**config.mk**
```make
export PLATFORM = asap7
export DESIGN_NAME = td4_out_uart
export DESIGN_NICKNAME = d
export VERILOG_FILES = /design/src/rtl/td4_out_uart.sv
export SDC_FILE = /design/constraint.sdc
export NUM_CORES = 1
export LEC_CHECK = 0
export ABC_AREA = 1
export BUFFER_PORTS_ARGS = -buffer_cell BUFx4_ASAP7_75t_R
export CAP_MARGIN = 10
export CORE_ASPECT_RATIO = 0.5
export CORE_MARGIN = 1
export CORE_UTILIZATION = 40
export CORNER = TC
export DETAILED_ROUTE_END_ITERATION = 8
export GPL_TIMING_DRIVEN = 0
export PLACE_DENSITY = 0.7
export SLEW_MARGIN = 20
export SYNTH_ARGS = -nofsm -noshare
export SYNTH_HDL_FRONTEND = slang
export SYNTH_SLANG_ARGS = --single-unit
```
**constraint.sdc**
```tcl
# times in ps, capacitances in fF
create_clock -name CLK -period 274 [get_ports CLK]
set_clock_uncertainty 20 [all_clocks]
set_input_delay 0 -clock CLK [delete_from_list [all_inputs] [get_ports CLK]]
set_output_delay 0 -clock CLK [all_outputs]
set_load 2 [all_outputs]
```
**src/rtl/td4_out_uart.sv**
```systemverilog
// Logs the td4 OUT port: each value change is queued in a small FIFO and
// sent as one uppercase ASCII hex character on an 8N1 UART line.
module td4_out_uart #(
  parameter int CLKS_PER_BIT = 16,
  parameter int FIFO_AW      = 2
) (
  input  logic       CLK,
  input  logic       RESET,
  input  logic [3:0] OUT_IN,
  output logic       TX,
  output logic       BUSY,
  output logic       OVERFLOW
);

  localparam int DEPTH = 1 << FIFO_AW;
  localparam int BW    = (CLKS_PER_BIT > 2) ? $clog2(CLKS_PER_BIT) : 1;
  localparam logic [BW-1:0]      BAUD_LAST = BW'(CLKS_PER_BIT - 1);
  localparam logic [FIFO_AW:0]   DEPTH_C   = (FIFO_AW + 1)'(DEPTH);

  typedef enum logic [1:0] {
    S_IDLE  = 2'd0,
    S_START = 2'd1,
    S_DATA  = 2'd2,
    S_STOP  = 2'd3
  } state_t;

  function automatic logic [7:0] hex_ascii(input logic [3:0] n);
    if (n < 4'd10) begin
      return 8'h30 + {4'h0, n};
    end else begin
      return 8'h37 + {4'h0, n};
    end
  endfunction

  state_t             state_q, state_d;
  logic [BW-1:0]      baud_q, baud_d;
  logic [2:0]         bit_q, bit_d;
  logic [7:0]         shift_q, shift_d;
  logic [3:0]         mem_q [DEPTH];
  logic [FIFO_AW-1:0] wr_ptr_q, wr_ptr_d, rd_ptr_q, rd_ptr_d;
  logic [FIFO_AW:0]   count_q, count_d;
  logic [3:0]         last_q;
  logic               tx_q, tx_d, busy_q, busy_d, ovf_q, ovf_d;

  logic push_req_s, push_ok_s, pop_s, baud_done_s, fifo_ne_s;

  assign baud_done_s = (baud_q == BAUD_LAST);
  assign fifo_ne_s   = (count_q != '0);
  assign push_req_s  = (OUT_IN != last_q);
  assign pop_s       = fifo_ne_s &&
                       ((state_q == S_IDLE) || ((state_q == S_STOP) && baud_done_s));
  // A push into a full FIFO still fits when the reader frees a slot on the same edge.
  assign push_ok_s   = push_req_s && ((count_q < DEPTH_C) || pop_s);

  // FIFO pointer, occupancy and overflow bookkeeping
  always_comb begin
    wr_ptr_d = wr_ptr_q;
    rd_ptr_d = rd_ptr_q;
    count_d  = count_q;
    ovf_d    = ovf_q;
    if (push_ok_s) begin
      wr_ptr_d = wr_ptr_q + 1'b1;
    end else begin
      wr_ptr_d = wr_ptr_q;
    end
    if (pop_s) begin
      rd_ptr_d = rd_ptr_q + 1'b1;
    end else begin
      rd_ptr_d = rd_ptr_q;
    end
    case ({push_ok_s, pop_s})
      2'b10:   count_d = count_q + 1'b1;
      2'b01:   count_d = count_q - 1'b1;
      default: count_d = count_q;
    endcase
    if (push_req_s && !push_ok_s) begin
      ovf_d = 1'b1;
    end else begin
      ovf_d = ovf_q;
    end
  end

  // Next-state logic for the frame sequencer and its baud/bit counters
  always_comb begin
    state_d = state_q;
    baud_d  = baud_q + 1'b1;
    bit_d   = bit_q;
    shift_d = shift_q;
    case (state_q)
      S_IDLE: begin
        baud_d = '0;
        if (pop_s) begin
          state_d = S_START;
          bit_d   = 3'd0;
          shift_d = hex_ascii(mem_q[rd_ptr_q]);
        end else begin
          state_d = S_IDLE;
        end
      end
      S_START: begin
        if (baud_done_s) begin
          state_d = S_DATA;
          baud_d  = '0;
          bit_d   = 3'd0;
        end else begin
          state_d = S_START;
        end
      end
      S_DATA: begin
        if (baud_done_s) begin
          baud_d = '0;
          if (bit_q == 3'd7) begin
            state_d = S_STOP;
          end else begin
            state_d = S_DATA;
            bit_d   = bit_q + 3'd1;
            shift_d = {1'b0, shift_q[7:1]};
          end
        end else begin
          state_d = S_DATA;
        end
      end
      S_STOP: begin
        if (baud_done_s) begin
          baud_d = '0;
          if (pop_s) begin
            state_d = S_START;
            bit_d   = 3'd0;
            shift_d = hex_ascii(mem_q[rd_ptr_q]);
          end else begin
            state_d = S_IDLE;
          end
        end else begin
          state_d = S_STOP;
        end
      end
      default: begin
        state_d = S_IDLE;
        baud_d  = '0;
      end
    endcase
  end

  // Output decode from next state so TX and BUSY come straight from flops
  always_comb begin
    tx_d   = 1'b1;
    busy_d = (state_d != S_IDLE) || (count_d != '0);
    case (state_d)
      S_START: tx_d = 1'b0;
      S_DATA:  tx_d = shift_d[0];
      default: tx_d = 1'b1;
    endcase
  end

  // State, counters, pointers and registered outputs
  always_ff @(posedge CLK) begin
    if (RESET) begin
      state_q  <= S_IDLE;
      baud_q   <= '0;
      bit_q    <= 3'd0;
      shift_q  <= 8'h00;
      wr_ptr_q <= '0;
      rd_ptr_q <= '0;
      count_q  <= '0;
      last_q   <= 4'h0;
      tx_q     <= 1'b1;
      busy_q   <= 1'b0;
      ovf_q    <= 1'b0;
    end else begin
      state_q  <= state_d;
      baud_q   <= baud_d;
      bit_q    <= bit_d;
      shift_q  <= shift_d;
      wr_ptr_q <= wr_ptr_d;
      rd_ptr_q <= rd_ptr_d;
      count_q  <= count_d;
      last_q   <= OUT_IN;
      tx_q     <= tx_d;
      busy_q   <= busy_d;
      ovf_q    <= ovf_d;
    end
  end

  // FIFO storage; stale entries are harmless since count gates every read
  always_ff @(posedge CLK) begin
    if (!RESET && push_ok_s) begin
      mem_q[wr_ptr_q] <= OUT_IN;
    end else begin
      mem_q[wr_ptr_q] <= mem_q[wr_ptr_q];
    end
  end

  assign TX       = tx_q;
  assign BUSY     = busy_q;
  assign OVERFLOW = ovf_q;

endmodule
```
## After elaboration in Yosys (flattened, before gate mapping)

Memories as Yosys holds them, arrays and structs flattened. A register that Yosys moved wholly into a read port is not among the register bits.
Cells that the tools add are included.

| operators by class | value |
|---|---|
| add/sub/neg operators | 8 |
| order comparisons | 2 |
| equal/unequal tests | 15 |
| mux-type cells | 28 |
| bitwise logic cells | 1 |
| reductions and logical operators | 19 |

Operators with widths:

| cell | count |
|---|---|
| 2-to-1 mux 8 bit | 4 |
| one-hot mux 8 bit (3 select lines) | 1 |
| 2-to-1 mux 3 bit | 5 |
| adder 6 x 4 -> 7 bit, first input constant | 2 |
| one-hot mux 3 bit (4 select lines) | 1 |
| 2-to-1 mux 2 bit | 5 |
| nonzero test 3 bit | 3 |
| == test 2 bit, second input constant | 4 |
| 2-to-1 mux 4 bit | 2 |
| inequality test 2 bit, second input constant | 4 |
| one-hot mux 2 bit (4 select lines) | 1 |
| one-hot mux 4 bit (2 select lines) | 1 |
| AND reduction 4 bit | 2 |
| 2-to-1 mux 7 bit | 1 |
| adder 3 x 1 -> 3 bit, second input constant | 2 |
| == test 2 x 1 -> 1 bit, second input constant | 3 |
| one-hot mux 3 bit (2 select lines) | 1 |
| logical AND 1 bit | 5 |
| 2-to-1 mux 1 bit | 5 |
| adder 2 x 1 -> 2 bit, second input constant | 2 |
| adder 4 x 1 -> 4 bit, second input constant | 1 |
| == test 4 bit, second input constant | 1 |
| less-than comparator 4 bit, second input constant | 1 |
| inequality test 4 bit | 1 |
| other kinds (12) | 15 |

| word-level totals | value |
|---|---|
| register bits after elaboration | 31 |
| memory bits (writable) | 16 |
| input bits | 6 |
| output and inout port bits | 3 |
| word-level logic and storage cells | 86 |
| memories | 1 |

Memories:

| name | depth | bits a word | read ports | clocked after Yosys merged registers in | write ports | RTL line | RTL |
|---|---|---|---|---|---|---|---|
| mem_q | 4 | 4 | 1 | 1 | 1 | 39 | `logic [3:0] mem_q [DEPTH];` |

## Depth between registers and ports, before layout

Gate-level depths: netlist (run 1).

| depth | value |
|---|---|
| depth after elaboration | 10 |
| mapped depth | 9 |

## Worst setup path before layout (run 1)

No wires, ideal clock.

| path | value |
|---|---|
| path type | register -> register |
| start point | register state_q[1] |
| end point | memory mem_q[3][0] |
| arrival | 273.8 ps |
| slack | -41.2 ps |
| cell stages (with the launch flop) | 9 |
| buffers on the path | 0 |
| cells stage by stage | DFFHQNx1 AND2x4 AOI21x1 NOR2x2 OAI21x1 NOR2x2 NAND2x2 NOR2x2 OAI21x1 |

| between the ends | value |
|---|---|
| word-level cells in the longest chain between the ends | 10 |
| elaborated cells on any way between the ends | 13 |
| those cells by class | eq/ne: 1; mux: 3; bitwise: 1; reduce/logical: 8 |

Ends and longest elaborated chain:

| item | RTL line | RTL |
|---|---|---|
| start, declared | 35 | `state_t state_q, state_d;` |
| start signal, assigned | 170 | `state_q <= state_d;` |
| == test 2 bit | 51 | `((state_q == S_IDLE) \|\| ((state_q == S_STOP) && baud_done_s));` |
| logical AND 1 bit | 51 |  |
| logical OR 1 bit * | 51 |  |
| logical AND 1 bit * | 50 | `assign pop_s = fifo_ne_s &&` |
| logical OR 1 bit * | 53 | `assign push_ok_s = push_req_s && ((count_q < DEPTH_C) \|\| pop_s);` |
| logical AND 1 bit * | 53 |  |
| logical AND 1 bit * | 186 | `if (!RESET && push_ok_s) begin` |
| 2-to-1 mux 1 bit, on equally long branches | 186, 189 |  |
| 2-to-1 mux 1 bit (not written as such) / AND reduction 2 bit (equally long branches) | - |  |
| bitwise OR 1 bit (no line) * | - |  |
| end, declared | 39 |  |

Every way passes the cells marked *; elsewhere a longest branch is shown, timed or not.

## Worst setup path in the final report (run 1)

| path | value |
|---|---|
| start point | register state_q[0] |
| end point | register count_q[0] |

| between the ends | value |
|---|---|
| word-level cells in the longest chain between the ends | 8 |
| elaborated cells on any way between the ends | 10 |
| those cells by class | eq/ne: 3; mux: 1; reduce/logical: 6 |

Ends and longest elaborated chain:

| item | RTL line | RTL |
|---|---|---|
| == test 2 bit | 51 |  |
| logical AND 1 bit | 51 |  |
| logical OR 1 bit * | 51 |  |
| logical AND 1 bit * | 50 |  |
| logical OR 1 bit | 53 |  |
| logical AND 1 bit | 53 |  |
| == test 2 x 1 -> 1 bit / == test 2 bit (equally long branches) | 71 | `case ({push_ok_s, pop_s})` |
| one-hot mux 3 bit (2 select lines) * | 71 |  |
| end signal, assigned | 176 | `count_q <= count_d;` |
| end, declared | 41 | `logic [FIFO_AW:0] count_q, count_d;` |

Marked as above.
A chain may end at the register's enable or synchronous reset.

==> results of run 1 <==
==> synthesized netlist by cell type, drive strengths merged, types with 4 or more instances <==
| cell | instances |
|---|---|
| NOR2 | 57 |
| DFFHQN | 49 |
| INV | 45 |
| OAI21 | 28 |
| NAND2 | 20 |
| AO21 | 19 |
| AOI21 | 15 |
| OA21 | 14 |
| AND3 | 11 |
| AND2 | 10 |
| BUF | 7 |
| AND4 | 4 |
| OR3 | 4 |
| OR4 | 4 |
| XNOR2 | 4 |
==> cells by family (layout without fill, tap and decap cells) <==
family | count (synthesis) | after routing | share of synthesized area [%]
compound gates | 82 | 82 | 23.68
xor+xnor | 7 | 7 | 2.970
buf+inv | 52 | 117 | 6.710
flops | 49 | 49 | 37.79
simple gates | 115 | 115 | 28.85
==> final cells by class <==
cell class / count / area, um2 / share of cell area [%]
plain buffers: 7 / 0.6707 / 1.446
clock buffers: 8 / 1.356 / 2.923
inverters: 45 / 2.158 / 4.651
multi-input cells: 204 / 21.37 / 46.07
flip-flops and latches: 49 / 14.29 / 30.80
well taps: 50 / 1.458 / 3.143
repair buffers: 57 / 5.088 / 10.97
==> timing repair <==
action | CTS | global route
hold buffers | 17 | 0
endpoints found under the hold margin | 37 | 0
endpoints found under the setup margin | 30 | 34
pin swaps | 11 | 12
setup buffers | 23 | 9
resized for setup | 8 | 10
==> stage by stage <==
| stage | cell area (um2) | worst slack [ps] | power, uW | hold slack (ps) |
|---|---|---|---|---|
| 6_report | 46.39 | -17.50 | 1142 | 2.589 |
| 4_1_cts | 45.27 | -16.39 | 1104 | 0.6341 |
| 3_5_place_dp | 40.37 | -68.90 | 869.5 | 16.91 |
| 5_1_grt | 46.39 | -23.41 | 1177 | 0.8633 |
| 3_3_place_gp | 40.37 | -66.24 | 861.6 | 16.49 |
| 2_1_floorplan | 38.10 | -40.83 | 815.5 | -11.47 |
==> state kept, by name (all words and copies together) (netlist names), 3 cells and up, named ones only <==
register	cells
last_q	4
bit_q	3
baud_q	4
count_q	3
mem_q	16
shift_q	8
==> power groups by stage <==
stage | Combinational [uW] | Clock [uW] | Sequential, uW
floorplan | 433 | 0 | 382
global placement | 473 | 0 | 389
detailed placement | 479 | 0 | 391
CTS | 553 | 172 | 379
global route | 618 | 177 | 383
finish | 592 | 171 | 379
==> worst min path at each step <==
stage / start / end / slack [ps] / depth (start not counted)
floorplan: OUT_IN[0] / mem_q[0][0] / -11 / 2
global placement: OUT_IN[2] / mem_q[0][2] / 16 / 3
detailed placement: OUT_IN[2] / mem_q[0][2] / 17 / 3
CTS: OUT_IN[2] / mem_q[0][2] / 0.6 / 6
global route: OUT_IN[2] / mem_q[0][2] / 0.9 / 6
finish: OUT_IN[2] / mem_q[0][2] / 3 / 6
==> metal layers <==
| layer | up-vias | track usage, % | share of wire, % |
|---|---|---|---|
| M1 | 1115 | - | - |
| M2 | 1464 | 12.69 | 39 |
| M3 | 81 | 14.04 | 53 |
| M4 | 13 | 1.783 | 6.2 |
| M5 | 0 | 1.998 | 2.2 |
| M6 | 0 | 0 | 0 |
| M7 | - | 0 | 0 |
==> worst register-to-register path, stage delays in order (launching register included) <==
cell,delay (ps)
DFFHQNx1,69
AND2x4,31
AOI21x1,20
NOR2x2,19
OAI21x1,26
BUFx3,29
XOR2x2,32
AND2x2,23
NOR2x1,10
==> metrics.md, run 1 <==
| Metric | Value |
|---|---|
| Status | `finished with violations` |
| Failing checks | `setup timing` |
| Switching Fraction | `38.29%` |
| CTS sink count | `49` |
| Max Freq | `3.431 GHz` |
| HP Class | `in2reg` |
| Critical Setup Path Class | `reg2reg` |
| Cell Area, Synth | `37.81 um2` |
| FF-to-FF path depth | `8` |
| Setup crit end kind | `flop` |
| Crit path time final | `291.5 ps` |
| CTS max path bufs | `2` |
| Slew margin rel. | `80.57%` |
| Reg-to-Reg End | `count_q[0]` |
| Buffer and inverter count on the worst path | `1` |
| Max rail drop VDD | `4.864 mV` |
| Ant diodes | `0` |
| # H-tree levels | `2` |
| Share of power burned in registers | `33.2%` |
| Top cells by area, synth | `DFFHQNx1 38%, NOR2x1 12%, OAI21x1 8.6%` |
| Yosys top cell by area | `DFFHQNx1` |
| Final period util | `106.4%` |
| Crit path depth | `8` |
| M3 wire len | `356 um` |
| Antenna Nets Post-Route | `0` |
| CTS buffer count | `5` |
| Final Max Slew Viols | `0` |
| Most common cell after layout, fill and taps aside | `NOR2x1` |
| Post-synthesis register bit count | `49` |
| P_int | `704.8 uW` |
| Fin Setup TNS | `-277.0 ps` |
| Critical Path Source Type | `flop` |
| Post-synth cell types | `27` |
| Port bufs | `8` |
| Estimated wirelength of the detail-placed design | `487.7 um` |
| Leak | `0.04165 uW` |
| # rows | `25` |
| Total number of vias | `2673` |
| Least-Margin Pin Slew | `62.19 ps` |
| Syn Area/Cell | `0.1240 um2` |
| Largest net degree at the start of global routing | `16` |
| Endpoints failing hold | `0` |
| Global-route wire length before repair | `1116 um` |
| Chip Width | `15.75 um` |
| Routed wire per std cell | `1.614 um` |
| Critical R2R Launch | `state_q[0]` |
| Top_reg_cell synth | `DFFHQNx1` |
| Dpl cells | `363` |
| Drc violations | `0` |
| Final non-filler cell total | `420` |
| WL M2 | `264 um` |
| Max-cap violations | `0` |
| Worst setup endpoint | `count_q[0]` |
| Worst-skew pair later-pin latency | `60 ps` |
| First drt pass iteration count | `4` |
| Reg clk slew, reported paths | `29 ps` |
| P_sw | `437.4 uW` |
| RSZ-0062 raised after global routing | `true` |
| Core area | `92.58 um2` |
| Routed wl M4 | `42 um` |
| Mapped Cells | `305` |
| # IOs | `9` |
| Crit path max fanout | `4` |
| Via density per instance | `6.364` |
| GRT Util Overall | `6.336%` |
| # setup viols final | `26` |
| Fillers | `435` |
| GP Congestion | `0.5287` |
| Grt ovf | `0` |
| PwrDens | `24620 mW/mm2` |
| Combinational share of power | `51.9%` |
| Die extent in y | `8.874 um` |
| Syn Nets | `311` |
| CP max stage delay | `69 ps` |
| Proportion of layout cells with a drive suffix above 1 | `33.24%` |
| R2r setup slk | `-18 ps` |
| Vias in the first global route | `2543` |
| Sequential share of the synthesized area | `37.79%` |
| Slowest CP cell | `DFFHQNx1` |
| Nets | `375` |
| Clock Power Share | `15.0%` |
| Yosys top cell area share | `37.79%` |
| Post-synth ARST share | `0%` |
| Crit-path cells | `AND2x4, AOI21x1, NOR2x2, OAI21x1, BUFx3, XOR2x2, AND2x2, NOR2x1` |
| Final wirelength | `678 um` |
| Crit-path leading delay family | `simple AND/OR/NAND/NOR gates` |
| Starting Density | `40.83%` |
| Arr. time, crit path | `319 ps` |
| Clock Root Buffer | `BUFx4` |
| 1st-iter DRT viols | `76` |
| Critical path origin | `state_q[0]` |
| Die area | `139.7 um2` |
| Data required, critical path | `301 ps` |
| CTS tree | `done` |
| Most frequent cells in the layout | `52 x NOR2x1, 49 x DFFHQNx1, 38 x INVx1, 29 x BUFx3, 28 x OAI21x1` |
| Synthesis-to-finish area growth | `22.71%` |
| Utilization after layout | `50.11%` |
| Ys Warns | `1` |
| Final Worst Setup Slack | `-17.50 ps` |
Note: power is estimated with default switching activity, not from simulation.
==> inputs of run 2 (changes only) <==
--- a/config.mk
+++ b/config.mk
@@ -5,16 +5,16 @@
 export SDC_FILE = /design/constraint.sdc
 export NUM_CORES = 1
 export LEC_CHECK = 0
-export ABC_AREA = 1
+export ABC_CLOCK_PERIOD_IN_PS = 274
 export BUFFER_PORTS_ARGS = -buffer_cell BUFx4_ASAP7_75t_R
 export CAP_MARGIN = 10
 export CORE_ASPECT_RATIO = 0.5
 export CORE_MARGIN = 1
-export CORE_UTILIZATION = 40
+export CORE_UTILIZATION = 48
 export CORNER = TC
 export DETAILED_ROUTE_END_ITERATION = 8
 export GPL_TIMING_DRIVEN = 0
-export PLACE_DENSITY = 0.7
+export PLACE_DENSITY = 0.79
 export SLEW_MARGIN = 20
 export SYNTH_ARGS = -nofsm -noshare
 export SYNTH_HDL_FRONTEND = slang
==> metrics.md, run 2 <==
| Metric | Value |
|---|---|
| Status | `finished with violations` |
| Failing checks | `setup timing` |
| Proportion of layout cells with a drive suffix above 1 | `49.55% (+16 points)` |
| Final period util | `110.3% (+3.9 points)` |
| Max Freq | `3.308 GHz (-3.6%)` |
| Final wirelength | `623 um (-8.1%)` |
| Largest register FFs | `16 (unchanged)` |
| Most common cell after layout, fill and taps aside | `DFFHQNx1` |
| Dpl cells | `318 (-12%)` |
| CTS sink count | `49 (unchanged)` |
| Leak | `0.04415 uW (+6.0%)` |
| Fin Setup TNS | `-521.0 ps (-244.0 ps)` |
| HP Start | `RESET` |
| Top_reg_cell synth | `DFFHQNx1` |
| Vias in the first global route | `2383 (-6.3%)` |
| Grt ovf | `0 (unchanged)` |
| PwrDens | `22600 mW/mm2 (-8.2%)` |
| GRT Util Overall | `6.665% (+0.33 points)` |
| Core area | `73.13 um2 (-21%)` |
| # H-tree levels | `2 (unchanged)` |
| DP Worst Slack | `-39.67 ps (+29.24 ps)` |
| Global-route wire length before repair | `1027 um (-8.0%)` |
| Drc violations | `0 (unchanged)` |
| Reg with most FFs | `mem_q` |
| WL M2 | `249 um (-5.7%)` |
| # setup viols final | `29 (+12%)` |
| R2r setup slk | `-28 ps (-11 ps)` |
| Max-cap violations | `0 (unchanged)` |
| Chip Width | `14.37 um (-8.7%)` |
| Die extent in y | `8.186 um (-7.8%)` |
| GP Congestion | `0.5313 (+0.49%)` |
| # IOs | `9 (unchanged)` |
| CTS max path bufs | `2 (unchanged)` |
| # rows | `22 (-12%)` |
| Via density per instance | `6.637 (+4.3%)` |
| Critical Path Source Type | `flop` |
| Hold path depth | `6 (unchanged)` |
| Endpoints failing hold | `0 (unchanged)` |
| Starting Density | `50.24% (+9.4 points)` |
| Least-Margin Pin Slew | `78.78 ps (+16.59 ps)` |
| Ant diodes | `0 (unchanged)` |
| Synth top cells by count | `49 x DFFHQNx1, 24 x NOR2x1, 19 x NAND2x1` |
| Final Max Slew Viols | `0 (unchanged)` |
| Slew margin rel. | `75.38% (-5.2 points)` |
| Routed wl M4 | `34 um (-19%)` |
| Syn Area/Cell | `0.1381 um2 (+11%)` |
| Post-synthesis register bit count | `49 (unchanged)` |
| Reg clk slew, reported paths | `29 ps (about the same)` |
| FF-to-FF path depth | `7 (-1)` |
| 1st-iter DRT viols | `37 (-51%)` |
| Critical Setup Path Class | `reg2reg` |
| Fillers | `318 (-27%)` |
| Top cells by area, synth | `DFFHQNx1 39%, NOR2x1 5.7%, NAND2x1 4.5%` |
| CTS tree | `done` |
| Cell Area, Synth | `36.74 um2 (-2.8%)` |
| Hold endpoint | `count_q[2]` |
| Crit path time final | `302.3 ps (+10.77 ps)` |
| Ys Warns | `1 (unchanged)` |
| Worst hold slack | `5.310 ps (+2.721 ps)` |
| Post-synth cell types | `38 (+41%)` |
| Yosys top cell by area | `DFFHQNx1` |
| Antenna Nets Post-Route | `0 (unchanged)` |
| Reg-to-Reg End | `mem_q[2][1]` |
| M3 wire len | `331 um (-7.0%)` |
| Top-count cell post-synth | `DFFHQNx1` |
| Most frequent cells in the layout | `48 x DFFHQNx1, 30 x BUFx3, 23 x NOR2x1, 22 x BUFx2, 18 x INVx1` |
| Sequential share of the synthesized area | `38.89% (+1.1 points)` |
| CTS buffer count | `5 (unchanged)` |
| Synthesis-to-finish area growth | `21.78%` |
| Arr. time, crit path | `339 ps (+20 ps)` |
| Syn Nets | `272 (-13%)` |
| Routed wire per std cell | `1.653 um (+2.4%)` |
| First drt pass iteration count | `2 (-2)` |
| Setup crit end kind | `flop` |
| Final Worst Setup Slack | `-28.27 ps (-10.77 ps)` |
| HP Class | `in2reg` |
| Largest registers | `mem_q (16), shift_q (8)` |
| Yosys top cell area share | `38.89% (+1.1 points)` |
| Total number of vias | `2502 (-6.4%)` |
| Worst-skew pair later-pin latency | `59 ps (about the same)` |
| Estimated wirelength of the detail-placed design | `399.1 um (-18%)` |
| Nets | `338 (-9.9%)` |
| Final non-filler cell total | `377 (-10%)` |
| Die area | `117.6 um2 (-16%)` |
| Critical R2R Launch | `baud_q[3]` |
| Largest net degree at the start of global routing | `16 (unchanged)` |
| Clock Root Buffer | `BUFx4` |
| Crit path max fanout | `8 (+4)` |
| Utilization after layout | `61.18% (+11 points)` |
| Max rail drop VDD | `8.404 mV (+73%)` |
| Mapped Cells | `266 (-13%)` |
| RSZ-0062 raised after global routing | `true` |
| Data required, critical path | `311 ps (+10 ps)` |
| Port bufs | `8 (unchanged)` |
| Post-synth ARST share | `0% (unchanged)` |
run 2: cell families (layout without fill, tap and decap cells):
kind of cell,after synthesis,after routing,share of synthesized area (%)
and+or+nand+nor,90,90,22.74
AOI/OAI and AO/OA,79,79,24.88
DFF,49,49,38.89
buffers and inverters,38,105,9.127
xor gates and xnor gates,10,10,4.365
run 2: worst max path at each step:
stage	startpoint	endpoint	slack, ps	depth (start not counted)
2_1_floorplan	baud_q[0]	bit_q[1]	-27	7
3_3_place_gp	count_q[0]	TX	-36	8
3_5_place_dp	baud_q[0]	mem_q[3][1]	-40	7
4_1_cts	state_q[1]	shift_q[5]	-22	6
5_1_grt	baud_q[3]	mem_q[0][1]	-30	7
6_report	baud_q[3]	mem_q[2][1]	-28	7
run 2: timing repair:
action,CTS,global route
cloned,1,0
hold endpoints to repair,36,0
pin swaps,22,13
setup buffers,24,9
endpoints found under the setup margin,33,32
hold buffers,19,0
gates resized for setup,16,8
run 2: per-layer routing:
metal | GRT usage (%) | part of all wire (%) | up-vias
M2 | 14.00 | 40 | 1375
M3 | 14.72 | 53 | 73
M6 | 0 | 0 | 0
M7 | 0 | 0 | -
M5 | 1.422 | 1.3 | 0
M1 | - | - | 1044
M4 | 2.019 | 5.5 | 10
run 2: layout make-up:
type | count | area [um2] | area share [%]
clock inverter | 1 | 0.1166 | 0.2607
tap | 44 | 1.283 | 2.867
sequential | 49 | 14.30 | 31.96
inverter | 20 | 0.9040 | 2.020
multi-input combinational | 179 | 19.49 | 43.56
timing repair buffer | 61 | 5.497 | 12.28
clock buffer | 7 | 0.7873 | 1.760
buffer | 16 | 2.362 | 5.279
run 2: worst max-delay path, cell delays in order, from the launching register on:
cell      delay, ps
DFFHQNx1         58
OR4x2            60
OAI21x1          24
OA21x2           37
AND4x1           36
BUFx6f           24
NOR2x1           12
AO21x2           26
run 2: stage by stage:
| stage | area, um2 | total power (uW) |
|---|---|---|
| 6_report | 44.75 | 1011 |
| 5_1_grt | 44.75 | 1042 |
| 4_1_cts | 43.57 | 971.9 |
| 3_5_place_dp | 38.91 | 805.6 |
| 3_3_place_gp | 38.91 | 799.8 |
| 2_1_floorplan | 36.81 | 763.7 |
run 2: where the power goes:
group | leakage, uW | internal (uW) | switching (uW)
clock | 0.00113 | 54.7 | 70.8
combinational | 0.0319 | 298 | 219
sequential | 0.0111 | 322 | 46.3
total | 0.0441 | 675 | 336
==> inputs of run 3 (changes only) <==
==> config.mk (replaced) <==
export PLATFORM = asap7
export DESIGN_NAME = td4_out_uart
export DESIGN_NICKNAME = d
export VERILOG_FILES = /design/src/rtl/td4_out_uart.sv
export SDC_FILE = /design/constraint.sdc
export NUM_CORES = 1
export LEC_CHECK = 0
export CAP_MARGIN = 10
export CELL_PAD_IN_SITES_DETAIL_PLACEMENT = 1
export CELL_PAD_IN_SITES_GLOBAL_PLACEMENT = 2
export CORE_ASPECT_RATIO = 0.5
export CORE_MARGIN = 1
export CORE_UTILIZATION = 39
export CORNER = TC
export DETAILED_ROUTE_END_ITERATION = 8
export DONT_BUFFER_PORTS = 1
export GPL_TIMING_DRIVEN = 0
export PLACE_DENSITY = 0.87
export SLEW_MARGIN = 20
export SYNTH_ARGS = -nofsm -noshare
export SYNTH_HDL_FRONTEND = slang
export SYNTH_SLANG_ARGS = --single-unit
==> metrics.md, run 3 (synthesis gave the netlist of run 2 again) <==
| Metric | Value |
|---|---|
| Status | `finished with violations` |
| Failing checks | `hold timing, setup timing` |
| Utilization after layout | `49.20% (-12 points)` |
| Final Max Slew Viols | `0 (unchanged)` |
| RSZ-0062 raised after global routing | `true` |
| P_sw | `340.7 uW (+1.3%)` |
| DP Worst Slack | `-41.41 ps (-1.741 ps)` |
| # setup viols final | `34 (+17%)` |
| Clock Root Buffer | `BUFx4` |
| Max-cap violations | `0 (unchanged)` |
| R2r setup slk | `-29 ps (about the same)` |
| GP Congestion | `0.5194 (-2.2%)` |
| Least-Margin Pin Slew | `61.80 ps (-16.99 ps)` |
| Vias in the first global route | `2522 (+5.8%)` |
| GRT Util Overall | `6.900% (+0.24 points)` |
| # rows | `25 (+14%)` |
| Switching Fraction | `33.63% (+0.37 points)` |
| Global-route wire length before repair | `1214 um (+18%)` |
| CTS max path bufs | `2 (unchanged)` |
| Buffer and inverter count on the worst path | `1 (unchanged)` |
| Port bufs | `0 (-8)` |
| First drt pass iteration count | `4 (+2)` |
| Total number of vias | `2624 (+4.9%)` |
| Estimated wirelength of the detail-placed design | `451.3 um (+13%)` |
| # IOs | `9 (unchanged)` |
| Critical Setup Path Class | `reg2reg` |
| # H-tree levels | `2 (unchanged)` |
| Crit-path leading delay family | `compound AO/OA/AOI/OAI gates` |
| Final Worst Setup Slack | `-29.03 ps (-0.7558 ps)` |
| Reg with most FFs | `mem_q` |
| Synthesis-to-finish area growth | `23.49%` |
| Register area | `14.30 um2 (unchanged)` |
| Setup crit end kind | `flop` |
| Clock Power Share | `10.8% (-1.6 points)` |
| Multi-input logic area | `19.60 um2 (+0.52%)` |
| Crit path max fanout | `5 (-3)` |
| Proportion of layout cells with a drive suffix above 1 | `50.88% (+1.3 points)` |
| Starting Density | `39.84% (-10 points)` |
| Fillers | `598 (+88%)` |
| Reg clk slew, reported paths | `28 ps (about the same)` |
| Ant diodes | `0 (unchanged)` |
| Final wirelength | `742 um (+19%)` |
| Data required, critical path | `299 ps (-12 ps)` |
| Leak | `0.04485 uW (+1.6%)` |
| 1st-iter DRT viols | `41 (+11%)` |
| Most frequent cells in the layout | `48 x DFFHQNx1, 35 x BUFx3, 31 x BUFx2, 21 x NOR2x1, 18 x INVx1` |
| Worst hold slack | `-73.11 ps (-78.42 ps)` |
| CP max stage delay | `58 ps (-2 ps)` |
| P_int | `672.4 uW (-0.37%)` |
| Slew margin rel. | `80.69% (+5.3 points)` |
| Critical path's most frequent cell | `OA211x2` |
| Largest net degree at the start of global routing | `14 (-2)` |
| Nets | `346 (+2.4%)` |
| PwrDens | `22330 mW/mm2 (-1.2%)` |
| Largest register FFs | `16 (unchanged)` |
| Chip Width | `15.73 um (+9.4%)` |
| Worst-skew pair later-pin latency | `59 ps (about the same)` |
| Core area | `92.22 um2 (+26%)` |
| Drc violations | `0 (unchanged)` |
| Routed wire per std cell | `1.903 um (+15%)` |
| Slowest CP cell | `DFFHQNx1` |
| Die extent in y | `8.863 um (+8.3%)` |
| CTS buffer count | `5 (unchanged)` |
| Via density per instance | `6.728 (+1.4%)` |
| Crit path time final | `303.0 ps (+0.7558 ps)` |
| Combinational share of power | `52.6% (+1.4 points)` |
| Antenna Nets Post-Route | `0 (unchanged)` |
| Endpoints failing hold | `4 (+4)` |
| Max Freq | `3.300 GHz (-0.25%)` |
| HP Class | `in2reg` |
| Arr. time, crit path | `328 ps (-12 ps)` |
| CTS sink count | `49 (unchanged)` |
| CTS tree | `done` |
| Die area | `139.4 um2 (+18%)` |
| Critical Path Source Type | `flop` |
| Largest registers | `mem_q (16), shift_q (8)` |
| Max rail drop VDD | `4.984 mV (-41%)` |
| Most common cell after layout, fill and taps aside | `DFFHQNx1` |
| Grt ovf | `0 (unchanged)` |
| Crit-path cells | `OR4x2, BUFx3, AO211x2, OA211x2, OA211x2, AOI22x1` |
| Share of power burned in registers | `36.6% (+0.2 points)` |
| Final period util | `110.6% (+0.28 points)` |
run 3: cell count changes in the layout (fill, tap and decap cells not counted), moves of 2 or more:
cell    delta
BUFx4f     +2
NOR2x2     +2
BUFx4      -8
NOR2x1     -2
BUFx3      +5
BUFx2      +9
run 3: final timing paths:
| path | from | to | cells past startpoint |
|---|---|---|---|
| setup / recovery | baud_q[2] | TX | 6 |
| hold / removal | OUT_IN[3] | mem_q[2][3] | 1 |
| setup reg to reg | baud_q[2] | TX | 6 |
| hold reg to reg | shift_q[7] | shift_q[7] | 2 |
run 3: power groups by stage:
| stage | clock (uW) | combinational [uW] | sequential, uW |
|---|---|---|---|
| floorplan | 0 | 387 | 377 |
| global placement | 0 | 415 | 381 |
| detailed placement | 0 | 420 | 382 |
| CTS | 110 | 515 | 368 |
| global route | 116 | 555 | 375 |
| finish | 110 | 533 | 371 |
run 3: metrics by stage:
step | total power [uW] | area (um2) | hold slack [ps] | TNS, ps | std cells
3_5_place_dp | 801.9 | 38.27 | -12.18 | -965.7 | 316
6_report | 1013 | 45.37 | -73.11 | -635.3 | 390
3_3_place_gp | 795.3 | 38.27 | -12.31 | -908.4 | 316
2_1_floorplan | 763.7 | 36.81 | -12.96 | -505.8 | 266
4_1_cts | 992.2 | 44.48 | -74.07 | -477.3 | 384
5_1_grt | 1046 | 45.37 | -76.40 | -837.3 | 390
run 3: repair_timing:
item	in CTS	in global routing
pin swaps	26	15
endpoints found under the setup margin	34	36
hold endpoints to repair	43	5
gates cloned	2	0
gates resized for setup	21	9
setup buffers	32	6
hold buffers	28	1
run 3: routing by layer:
layer  up-vias  routed length [um]  GRT usage [%]  part of all wire, %
M1        1059                   -              -                    -
M2        1466                 313          15.08                   42
M3          84                 379          14.70                   51
M4          15                  38          1.896                  5.1
M5           0                  11          1.475                  1.5
M6           0                   0              0                    0
M7           -                   0              0                    0
run 3: area by class of cell:
| type | instances | share of cell area (%) |
|---|---|---|
| plain buffers | 17 | 5.431 |
| clock buffers | 7 | 1.542 |
| inverters | 20 | 2.024 |
| multi-input cells | 179 | 43.19 |
| flip-flops and latches | 49 | 31.52 |
| well taps | 50 | 3.213 |
| repair buffers | 68 | 13.08 |
